**src/rtl/serial_sum_pkg.sv**
```systemverilog
// Shared types and sizing for the serial sum collector slice.
package serial_sum_pkg;

    // Default number of sum bits per word.
    localparam int WIDTH_DEF = 8;

    // Bit counter width: it must be able to hold the value WIDTH itself.
    function automatic int cnt_width(input int width);
        return $clog2(width + 1);
    endfunction

    typedef enum logic [1:0] {
        IDLE    = 2'd0,
        COLLECT = 2'd1,
        HOLD    = 2'd2
    } state_t;

endpackage

```
**src/rtl/sum_sipo.sv**
```systemverilog
// WIDTH-bit indexed-load register: assembles the serial sum bits of one word.
// A 'first' load starts a fresh word, so the bits of any earlier word are zeroed.
module sum_sipo
    import serial_sum_pkg::*;
#(
    parameter int WIDTH = WIDTH_DEF,
    parameter int IDX_W = cnt_width(WIDTH_DEF)
) (
    input  logic             clk,
    input  logic             clr,
    input  logic             ld,
    input  logic             first,
    input  logic [IDX_W-1:0] idx,
    input  logic             d,
    output logic [WIDTH-1:0] q
);

    // Clear, start a new word at bit 0, or store one bit at the index given.
    always_ff @(posedge clk) begin
        if (clr) begin
            q <= '0;
        end else if (ld) begin
            if (first) begin
                q    <= '0;
                q[0] <= d;
            end else begin
                for (int i = 0; i < WIDTH; i++) begin
                    if (idx == IDX_W'(i)) begin
                        q[i] <= d;
                    end
                end
            end
        end
    end

endmodule

```
**src/rtl/serial_sum_collector.sv**
```systemverilog
// Deserialises the bit-level adder's sum stream (LSB first) into WIDTH-bit
// words, captures the carry of the last bit, and offers each word on a
// valid/ready output. Framing errors and overruns are reported as sticky flags.
//
// Output handshake: word_valid is a registered signal that is high exactly
// while a completed word is held. It never depends on word_ready in the same
// cycle. A word transfers on any rising edge where word_valid and word_ready
// are both high. word_out and carry_out do not change while word_valid is high
// and no transfer has taken place.
module serial_sum_collector
    import serial_sum_pkg::*;
#(
    parameter int WIDTH = WIDTH_DEF,
    parameter int CNT_W = cnt_width(WIDTH)
) (
    input  logic             clk,
    input  logic             reset,
    input  logic             bit_valid,
    input  logic             frame_start,
    input  logic             s_in,
    input  logic             q_in,
    input  logic             clr_err,
    output logic [WIDTH-1:0] word_out,
    output logic             carry_out,
    output logic             word_valid,
    input  logic             word_ready,
    output logic             busy,
    output logic [CNT_W-1:0] bit_count,
    output logic             framing_err,
    output logic             overrun
);

    localparam logic [CNT_W-1:0] LAST_IDX = CNT_W'(WIDTH - 1);
    localparam logic [CNT_W-1:0] ONE      = CNT_W'(1);

    state_t           state, state_n;
    logic [CNT_W-1:0] count_n;
    logic             ld, first, carry_ld, set_fe, set_ov, xfer;

    assign xfer = word_valid & word_ready;
    assign busy = (state != IDLE);

    sum_sipo #(
        .WIDTH (WIDTH),
        .IDX_W (CNT_W)
    ) u_sipo (
        .clk   (clk),
        .clr   (reset),
        .ld    (ld),
        .first (first),
        .idx   (bit_count),
        .d     (s_in),
        .q     (word_out)
    );

    // Next-state, bit counter and load strobes. s_in/q_in are only consumed
    // under bit_valid, so junk on them in idle cycles never reaches a register.
    always_comb begin
        state_n  = state;
        count_n  = bit_count;
        ld       = 1'b0;
        first    = 1'b0;
        carry_ld = 1'b0;
        set_fe   = 1'b0;
        set_ov   = 1'b0;
        case (state)
            IDLE: begin
                if (bit_valid) begin
                    if (frame_start) begin
                        ld      = 1'b1;
                        first   = 1'b1;
                        count_n = ONE;
                        if (WIDTH == 1) begin
                            carry_ld = 1'b1;
                            state_n  = HOLD;
                        end else begin
                            state_n  = COLLECT;
                        end
                    end else begin
                        set_fe = 1'b1;
                    end
                end
            end
            COLLECT: begin
                if (bit_valid) begin
                    ld = 1'b1;
                    if (frame_start) begin
                        // Restart: the partial word is thrown away.
                        first   = 1'b1;
                        count_n = ONE;
                        set_fe  = 1'b1;
                    end else begin
                        count_n = bit_count + ONE;
                        if (bit_count == LAST_IDX) begin
                            carry_ld = 1'b1;
                            state_n  = HOLD;
                        end
                    end
                end
            end
            HOLD: begin
                if (xfer) begin
                    if (bit_valid && frame_start) begin
                        // Next word starts in the transfer cycle: no bubble.
                        ld      = 1'b1;
                        first   = 1'b1;
                        count_n = ONE;
                        if (WIDTH == 1) begin
                            carry_ld = 1'b1;
                            state_n  = HOLD;
                        end else begin
                            state_n  = COLLECT;
                        end
                    end else begin
                        // A stray non-start bit here is treated like one seen in IDLE.
                        set_fe  = bit_valid;
                        count_n = '0;
                        state_n = IDLE;
                    end
                end else if (bit_valid) begin
                    set_ov = 1'b1;
                end
            end
            default: begin
                count_n = '0;
                state_n = IDLE;
            end
        endcase
    end

    // State, counter, carry, registered word_valid and sticky error flags.
    always_ff @(posedge clk) begin
        if (reset) begin
            state       <= IDLE;
            bit_count   <= '0;
            carry_out   <= 1'b0;
            word_valid  <= 1'b0;
            framing_err <= 1'b0;
            overrun     <= 1'b0;
        end else begin
            state      <= state_n;
            bit_count  <= count_n;
            word_valid <= (state_n == HOLD);
            if (carry_ld) begin
                carry_out <= q_in;
            end
            if (set_fe) begin
                framing_err <= 1'b1;
            end else if (clr_err) begin
                framing_err <= 1'b0;
            end
            if (set_ov) begin
                overrun <= 1'b1;
            end else if (clr_err) begin
                overrun <= 1'b0;
            end
        end
    end

endmodule

```
**config.mk**
```make
export PLATFORM = ihp-sg13g2
export DESIGN_NAME = serial_sum_collector
export DESIGN_NICKNAME = d
export VERILOG_FILES = /design/src/rtl/serial_sum_pkg.sv /design/src/rtl/sum_sipo.sv /design/src/rtl/serial_sum_collector.sv
export SDC_FILE = /design/constraint.sdc
export NUM_CORES = 1
export LEC_CHECK = 0
export BUFFER_PORTS_ARGS = -buffer_cell sg13g2_buf_2
export CAP_MARGIN = 5
export CORE_AREA = 22 22 85 88
export CTS_BUF_LIST = sg13g2_buf_4
export CTS_CLUSTER_DIAMETER = 100
export DETAILED_ROUTE_END_ITERATION = 8
export DIE_AREA = 0 0 107 110
export HOLD_SLACK_MARGIN = 0.15
export PLACE_DENSITY = 0.86
export SLEW_MARGIN = 15
export SYNTH_ARGS = -nofsm -noshare
export SYNTH_HDL_FRONTEND = slang
export SYNTH_SLANG_ARGS = --single-unit
```
**constraint.sdc**
```tcl
create_clock -name clk -period 1.7 [get_ports clk]
set_clock_uncertainty 0.15 [all_clocks]
set_input_delay 0.34 -clock clk [delete_from_list [all_inputs] [get_ports clk]]
set_output_delay 0.34 -clock clk [all_outputs]
set_load 0.02 [all_outputs]
```
# Yosys cells after proc, flatten, opt, wreduce, memory -nomap -nowiden
# Cells that the tools add are included.
dict set report classes {
  n_addsub 1
  eq_ne 14
  muxes 45
  n_bitwise 1
  reduce_logical 24
}
# cell count
set ops {}
lappend ops {{1-bit two-way mux} 28}
lappend ops {{2-bit nonzero test} 11}
lappend ops {{4-bit two-way mux} 5}
lappend ops {{4-bit by 3-bit equality test with 1-bit output (second input constant)} 4}
lappend ops {{2-bit AND reduction} 8}
lappend ops {{2-bit two-way mux} 6}
lappend ops {{4-bit one-hot mux with 3 select lines} 1}
lappend ops {{4-bit by 2-bit equality test with 1-bit output (second input constant)} 2}
lappend ops {{8-bit two-way mux} 1}
lappend ops {{2-bit != test (second input constant)} 4}
lappend ops {{1-bit one-hot mux with 3 select lines} 2}
lappend ops {{2-bit one-hot mux with 3 select lines} 1}
lappend ops {{4-bit by 1-bit adder with 4-bit output (second input constant)} 1}
lappend ops {{2-bit equality test (second input constant)} 2}
lappend ops {{4-bit by 1-bit equality test with 1-bit output (second input constant)} 1}
lappend ops {{4-bit zero test} 1}
lappend ops {{4-bit AND reduction} 1}
lappend ops {{2-bit by 1-bit equality test with 1-bit output (second input constant)} 1}
lappend ops {{2-bit zero test} 1}
lappend ops {{1-bit one-hot mux with 2 select lines} 1}
lappend ops {{2-bit OR reduction} 1}
lappend ops {{1-bit AND} 1}
lappend ops {{1-bit logical AND} 1}
dict set report totals {
  ff_bits 18
  input_bits 8
  out_inout_bits 17
  elab_cells 99
}

# Depth between registers and ports, before layout
# Gate-level depths: netlist of the first run.
dict set report depth {
  ltp_word 6
  depth_mapped 6
}

# By module
# Synthesis of the first run repeated with hierarchy kept, for this count alone.
dict set report unflattened {
  hier_cells 123
  hier_area_um2 1861.6
}
# mod n_inst cells_each area_per_inst_um2 seq_area_each_um2
set modules_own_cells {}
lappend modules_own_cells {serial_sum_collector 1 64 970.7 440.9}
lappend modules_own_cells {sum_sipo 1 59 890.9 391.9}

# Worst setup path before layout of the first run
# Ideal clock, no wire load.
dict set report synth_timing {
  kind {input port to flip-flop}
  startpoint {input port frame_start}
  endpoint {register carry_out}
  setup_ns 0.122
  arrival_ns 0.961
  setup_slack_ns 0.468
  path_stages 5
  path_buffers 1
  cell_sequence {buf_8 nand2b_2 nor4_2 mux2_1 nor2b_2}
}
dict set report synth_via {
  elab_chain_len 3
}
# item line
set synth_lines {}
lappend synth_lines {{start, declared} serial_sum_collector.sv:19} ;# input logic frame_start,
lappend synth_lines {{1-bit two-way mux} serial_sum_collector.sv:87} ;# if (frame_start) begin
lappend synth_lines {{1-bit two-way mux} serial_sum_collector.sv:85} ;# if (bit_valid) begin
lappend synth_lines {{1-bit two-way mux} serial_sum_collector.sv:66} ;# case (state)
lappend synth_lines {{end signal, assigned} serial_sum_collector.sv:145} ;# carry_out <= q_in;
lappend synth_lines {{end, declared} serial_sum_collector.sv:24} ;# output logic carry_out,
# Every way passes these cells.
# A chain may end at the register's enable or synchronous reset.

# Worst setup path in the final report of the first run
dict set report layout_timing {
  startpoint {register state[1]}
  endpoint {register bit_count[3]}
}
dict set report layout_via {
  elab_chain_len 3
  word_cells_on_any_way 9
}
# item line
set layout_lines {}
lappend layout_lines {{start, declared} serial_sum_collector.sv:36} ;# state_t state, state_n;
lappend layout_lines {{start signal, assigned} serial_sum_collector.sv:141} ;# state <= state_n;
lappend layout_lines {{2-bit equality test, or another cell as far along} serial_sum_collector.sv:66}
lappend layout_lines {{2-bit != test (no line)} -}
lappend layout_lines {{4-bit AND reduction (no line)} -}
lappend layout_lines {{end signal, assigned} serial_sum_collector.sv:142} ;# bit_count <= count_n;
lappend layout_lines {{end, declared} serial_sum_collector.sv:28} ;# output logic [CNT_W-1:0] bit_count,
# Parallel ways exist; a longest one is shown, timed or not.

==> summary.md, run 1 <==
| Metric | Value |
|---|---|
| GRT overflow | 0 |
| Setup bufs post-CTS | 0 |
| Critical Path Sink | bit_count[3] |
| Critical path depth in cells | 5 |
| Worst path slowest cell | dfrbpq_1 |
| CTS tree | done |
| Clk buf depth | 2 |
| CP Cell Sequence | buf_1, mux2_2, o21ai_1, o21ai_1, a21oi_1 |
| Synth unique cells | 29 |
| Nets@finish | 186 |
| Ys flop type | dfrbpq_1 |
| CTS Root Cell | buf_4 |
| Post-CTS Resized | 0 |
| Util after Layout | 0.573 |
| Crit. End Element | register |
| H-Tree Depth | 2 |
| HPWL Detailed | 2.96 mm |
| Metal2 wire length | 2.06 mm |
| P per Cell Area | 358 nW/um^2 |
| Via density | 5.65 |
| Wire per inst | 20.8 um |
| Worst IR drop on VDD | 5.41 mV |
| Vias in the first global route | 948 |
| DRT iter0 DRCs | 119 |
| Worst reg2reg startpoint | state[1] |
| Worst Setup SP | state[1] |
| Core area | 4040 um^2 |
| Pins over their fanout limit | 0 |
| First-pass GRT wire length | 5.85 mm |
| Final WL | 3.72 mm |
| Synth cell count leaders | 17 x dfrbpq_1, 15 x o21ai_1, 14 x nand2b_1, 12 x nand2_1, 11 x a21oi_1 |
| Worst EP arrival | 1190 ps |
| Top cells by area, synth | dfrbpq_1 42%, o21ai_1 6.9%, nand2b_1 6.4%, a21oi_1 5.0%, nand2_1 4.4% |
| Reg2reg path depth | 5 |
| Crit path buf inv count | 1 |
| Count leader, synth | dfrbpq_1 |
| Slew HR | 0.879 |
| F_max | 0.778 GHz |
| Final Hold Fails | 0 |
| Ports | 25 |
| Reg2reg end | bit_count[3] |
| All-Layer GR Usage | 0.0467 |
| Tmin final | 1290 ps |
| Worst path max stage delay | 210 ps |
| Die area | 11800 um^2 |
| Die Y | 110 um |
| Post-CTS Hold Buffers | 0 |
| Sequential share of the synthesized area | 0.421 |
| Routed Antenna Nets | 0 |
| Outcome | finished clean |
| Largest net degree at the start of global routing | 9 |
| Worst skew pair latency | 190 ps |
| Synth top area share | 0.421 |
| Startpoint types | register |
| Layout area overhead | 16.9% |
| Metal3 Routed Length | 1.49 mm |
| CTS Sinks | 17 |
| Static leakage | 118 nW |
| Post-synthesis cell count | 131 |
| CP top delay family | compound AO/OA/AOI/OAI gates |
| Slew Limit Fails | 0 |
| Core Rows | 17 |
| R2R Setup Slk | 410 ps |
| Critical Path Fanout Max | 7 |
| Initial antenna violation count | 0 |
| Synth Area per Inst | 15.1 um^2 |
| Warnings, synthesis | 1 |
| Mapped cell area | 1980 um^2 |
| Share of layout cells above drive strength 1 | 0.207 |
| Worst-path clk slew | 40 ps |
| Placed insts | 171 |
| Total design power | 0.828 mW |
| Leading area contributor after synthesis | dfrbpq_1 |
| Min-Delay Path Class | register to register |
| Max Cap Violations | 0 |
| # setup viols final | 0 |
| Setup TNS | 0 ps |
| Synthesis-stage register bit count | 17 |
| Starting density of the core | 0.490 |
| Wire length on Metal4 | 164 um |
| Overall via count from detail_route | 1011 |
| Fin cells | 179 |
| GPL Wtd Cong | 0.464 |
| # Taps | 0 |
| Post-route clock period utilization | 0.756 |
| 1st-pass router iterations | 4 |
| Kind of critical path | register to register |
| N_diodes | 0 |
| PortBufs | 24 |
| Most common cell on crit path | o21ai_1 |
| Setup repair after global routing missed its margin | no |
| Worst endpoint required time | 1600 ps |
| TritonCTS Buffers | 5 |
| Slew @ Worst Pin | 304 ps |
| Die Wd | 107 um |
| Residual DRC | 0 |
==> how the worst min path moves through the flow <==
stage	depth (start not counted)	slack, ps	startpoint	endpoint
2_1_floorplan	2	190	framing_err	framing_err
3_3_place_gp	2	140	framing_err	framing_err
3_5_place_dp	2	150	framing_err	framing_err
4_1_cts	2	160	framing_err	framing_err
5_1_grt	2	170	framing_err	framing_err
6_report	2	150	framing_err	framing_err
==> sequential cells by signal (all words and copies together), names as in the netlist <==
name         flops
u_sipo.q         8
state            2
framing_err      1
bit_count        4
overrun          1
carry_out        1
==> worst min-delay path, cell delays in order (launching register included) <==
cell and delay [ps]:
dfrbpq_1 180, nand2_1 40, a21oi_1 50
==> routing by layer <==
layer   share of wire  vias to the layer above  global-route usage
Metal5              0                        -                   0
Metal4          0.044                        0                   0
Metal3           0.40                       39              0.0650
Metal2           0.56                      438               0.129
Metal1              -                      534                   -
==> metrics by stage <==
stage | cell area (um^2) | hold slack [ps] | setup WS, ps
after detailed placement | 2220 | 146 | 292
after CTS | 2310 | 158 | 398
after global routing | 2310 | 175 | 296
after floorplan | 2100 | 185 | 468
after global placement | 2220 | 136 | 338
final | 2310 | 154 | 415
==> layout make-up <==
cell class / count / area [um^2]
Clock inverter: 3 / 16.3
Tie cell: 17 / 123
Clock buffer: 5 / 72.6
Timing Repair Buffer: 33 / 283
Multi-Input combinational cell: 99 / 958
Sequential cell: 17 / 833
Fill cell: 229 / 1730
Inverter: 5 / 27.2
==> cells in the final DEF, fill, tap and decap left out, drive strengths merged <==
master / netlist / layout
or3: 1 / 1
nor2: 9 / 9
nand3b: 2 / 2
tiehi: 1 / 17
nor3: 4 / 4
a21o: 2 / 2
nor2b: 9 / 9
mux2: 2 / 2
and3: 1 / 1
nor4: 3 / 3
and2: 1 / 1
dfrbpq: 17 / 17
nand2: 12 / 12
o21ai: 15 / 15
nand2b: 16 / 16
inv: 5 / 8
a22oi: 6 / 6
a21oi: 11 / 11
buf: 9 / 38
or2: 3 / 3
nand3: 2 / 2
==> power breakdown <==
part / switching [mW] / total, mW / internal, mW
clock network: 0.0927 / 0.206 / 0.113
registers: 0.00282 / 0.551 / 0.548
logic: 0.0435 / 0.0713 / 0.0278
==> kinds of logic (layout without fill, tap and decap cells) <==
logic type	count (synthesis)	count (layout)	share of synthesized area
compound gates	34	34	0.165
buf+inv	14	46	0.0917
flops	17	17	0.421
mux	2	2	0.0193
other cells	1	17	0.00367
simple gates	63	63	0.300
Note: power is estimated with default switching activity, not from simulation.
==> run 2: changes to the inputs <==
==> constraint.sdc (replaced) <==
create_clock -name clk -period 1.27 [get_ports clk]
set_clock_uncertainty 0.15 [all_clocks]
set_input_delay 0.254 -clock clk [delete_from_list [all_inputs] [get_ports clk]]
set_output_delay 0.254 -clock clk [all_outputs]
set_load 0.02 [all_outputs]
==> summary.md, run 2 (synthesized netlist as in run 1, its figures left out) <==
| Metric | Value |
|---|---|
| Outcome | finished clean |
| Final WL | 3.90 mm (+4.9%) |
| Worst path max stage delay | 280 ps (+70 ps) |
| # Taps | 0 (unchanged) |
| Crit. End Element | register |
| Overall via count from detail_route | 1044 (+3.3%) |
| Metal2 wire length | 2.23 mm (+8.2%) |
| Startpoint types | register |
| Slew @ Worst Pin | 225 ps (-79.4 ps) |
| Initial antenna violation count | 0 (unchanged) |
| Placed insts | 172 (+0.58%) |
| Post-route cell area | 2390 um^2 (+3.3%) |
| F_max | 0.825 GHz (+6.1%) |
| Layout area overhead | 20.7% |
| Fin cells | 184 (+2.8%) |
| Pins over their fanout limit | 0 (unchanged) |
| Largest net degree at the start of global routing | 9 (unchanged) |
| Routed Antenna Nets | 0 (unchanged) |
| Commonest non-fill, non-tap cell in the layout | buf_2 |
| 1st-pass router iterations | 4 (unchanged) |
| CTS tree | done |
| Die area | 11800 um^2 (unchanged) |
| Most frequent cells in the layout | 25 x buf_2, 17 x dfrbpq_1, 17 x tiehi |
| H-Tree Depth | 2 (unchanged) |
| HPWL Detailed | 2.96 mm (-0.19%) |
| Core Rows | 17 (unchanged) |
| PortBufs | 24 (unchanged) |
| Post-route clock period utilization | 0.954 (+0.198) |
| Total design power | 1.12 mW (+35%) |
| Slew Limit Fails | 0 (unchanged) |
| Starting density of the core | 0.490 (unchanged) |
| Die Y | 110 um (unchanged) |
| GPL Wtd Cong | 0.464 (+0.15%) |
| DRT iter0 DRCs | 71 (-40%) |
| First-pass GRT wire length | 6.11 mm (+4.3%) |
| TritonCTS Buffers | 5 (unchanged) |
| CP top delay family | simple AND/OR/NAND/NOR gates |
| Setup TNS | 0 ps (unchanged) |
| Dpl cell area | 2230 um^2 (+0.33%) |
| Slew HR | 0.910 (+0.0317) |
| Kind of critical path | register to register |
| Regs by FF count | u_sipo.q (8), bit_count (4), state (2) |
| Setup repair after global routing missed its margin | no |
| Worst skew pair latency | 190 ps (about the same) |
| Util after Layout | 0.591 (+0.0189) |
| PnR worst setup slack | 58.3 ps (-356 ps) |
| Core area | 4040 um^2 (unchanged) |
| GRT overflow | 0 (unchanged) |
| Crit path buf inv count | 0 (-1) |
| Hold Slack | 161 ps (+6.29 ps) |
| # setup viols final | 0 (unchanged) |
| Clk buf depth | 2 (unchanged) |
| Residual DRC | 0 (unchanged) |
| CP Cell Sequence | nand2b_2, nor4_2, mux2_1, nor2b_2 |
| Static leakage | 114 nW (-3.0%) |
| P per Cell Area | 469 nW/um^2 (+31%) |
| Nets@finish | 191 (+2.7%) |
| Worst-path clk slew | 40 ps (about the same) |
| Worst path slowest cell | dfrbpq_1 |
| Critical Path Fanout Max | 8 (+1) |
| Share of layout cells above drive strength 1 | 0.212 (+0.00525) |
| Layout fillers | 222 (-3.1%) |
| Final Hold Fails | 0 (unchanged) |
| Largest register FFs | 8 (unchanged) |
| Worst endpoint required time | 1200 ps (-400 ps) |
| Ports | 25 (unchanged) |
| N_diodes | 0 (unchanged) |
| Wire length on Metal4 | 154 um (-6.1%) |
| Die Wd | 107 um (unchanged) |
| Tmin final | 1210 ps (-73.5 ps) |
| Most flops, register | u_sipo.q |
| Vias in the first global route | 984 (+3.8%) |
| Max Cap Violations | 0 (unchanged) |
| Worst EP arrival | 1140 ps (-50 ps) |
| Via density | 5.67 (+0.46%) |
| DP Worst Slack | 3.20 ps (-289 ps) |
| All-Layer GR Usage | 0.0492 (+0.00252) |
| CTS Root Cell | buf_4 |
| Min-Delay Path Class | register to register |
| CTS Sinks | 17 (unchanged) |
| Worst IR drop on VDD | 2.10 mV (-61%) |
| Wire per inst | 21.2 um (+2.0%) |
| Metal3 Routed Length | 1.51 mm (+1.5%) |
-- run 2: cell types whose count changed in the layout (fill, tap and decap cells not counted), sizes merged --
| cell | change |
|---|---|
| buf | +2 |
| dlygate4sd3 | +3 |
-- run 2: area by class of cell --
type                       count  area, um^2  area share
clock inverter                 3        16.3     0.00683
tie                           17         123      0.0516
sequential                    17         833       0.349
clock buffer                   5        72.6      0.0304
timing repair buffer          38         348       0.146
multi-input combinational     99         969       0.405
inverter                       5        27.2      0.0114
-- run 2: metal layers --
layer	global-route usage	vias up	part of all wire
Metal3	0.0627	25	0.39
Metal2	0.143	475	0.57
Metal1	-	544	-
Metal5	0	-	0
Metal4	0	0	0.040
-- run 2: power breakdown --
group / total (mW) / switching, mW / internal (mW)
combinational: 0.0995 / 0.0566 / 0.0429
clock: 0.281 / 0.130 / 0.151
sequential: 0.741 / 0.00725 / 0.733
-- run 2: path summary, 6_finish.rpt --
path / startpoint / endpoint / slack, ps / cells past startpoint
hold / removal: u_sipo.q[7] / u_sipo.q[7] / 160 / 2
setup reg to reg: state[0] / carry_out / 60 / 4
hold reg to reg: u_sipo.q[7] / u_sipo.q[7] / 160 / 2
setup / recovery: state[0] / carry_out / 60 / 4
-- run 2: what timing repair did --
| action | 4_1_cts | 5_1_grt |
|---|---|---|
| hold buffers | 3 | 0 |
| gates resized for setup | 0 | 2 |
| hold endpoints to repair | 4 | 0 |
| setup buffers | 0 | 1 |
| endpoints found under the setup margin | 0 | 5 |
-- run 2: worst register-to-register path, delay by kind of cell (launching register included) --
kind / cells / stage delay, ps
and+or+nand+nor: 3 / 460
muxes: 1 / 210
DFF: 1 / 280
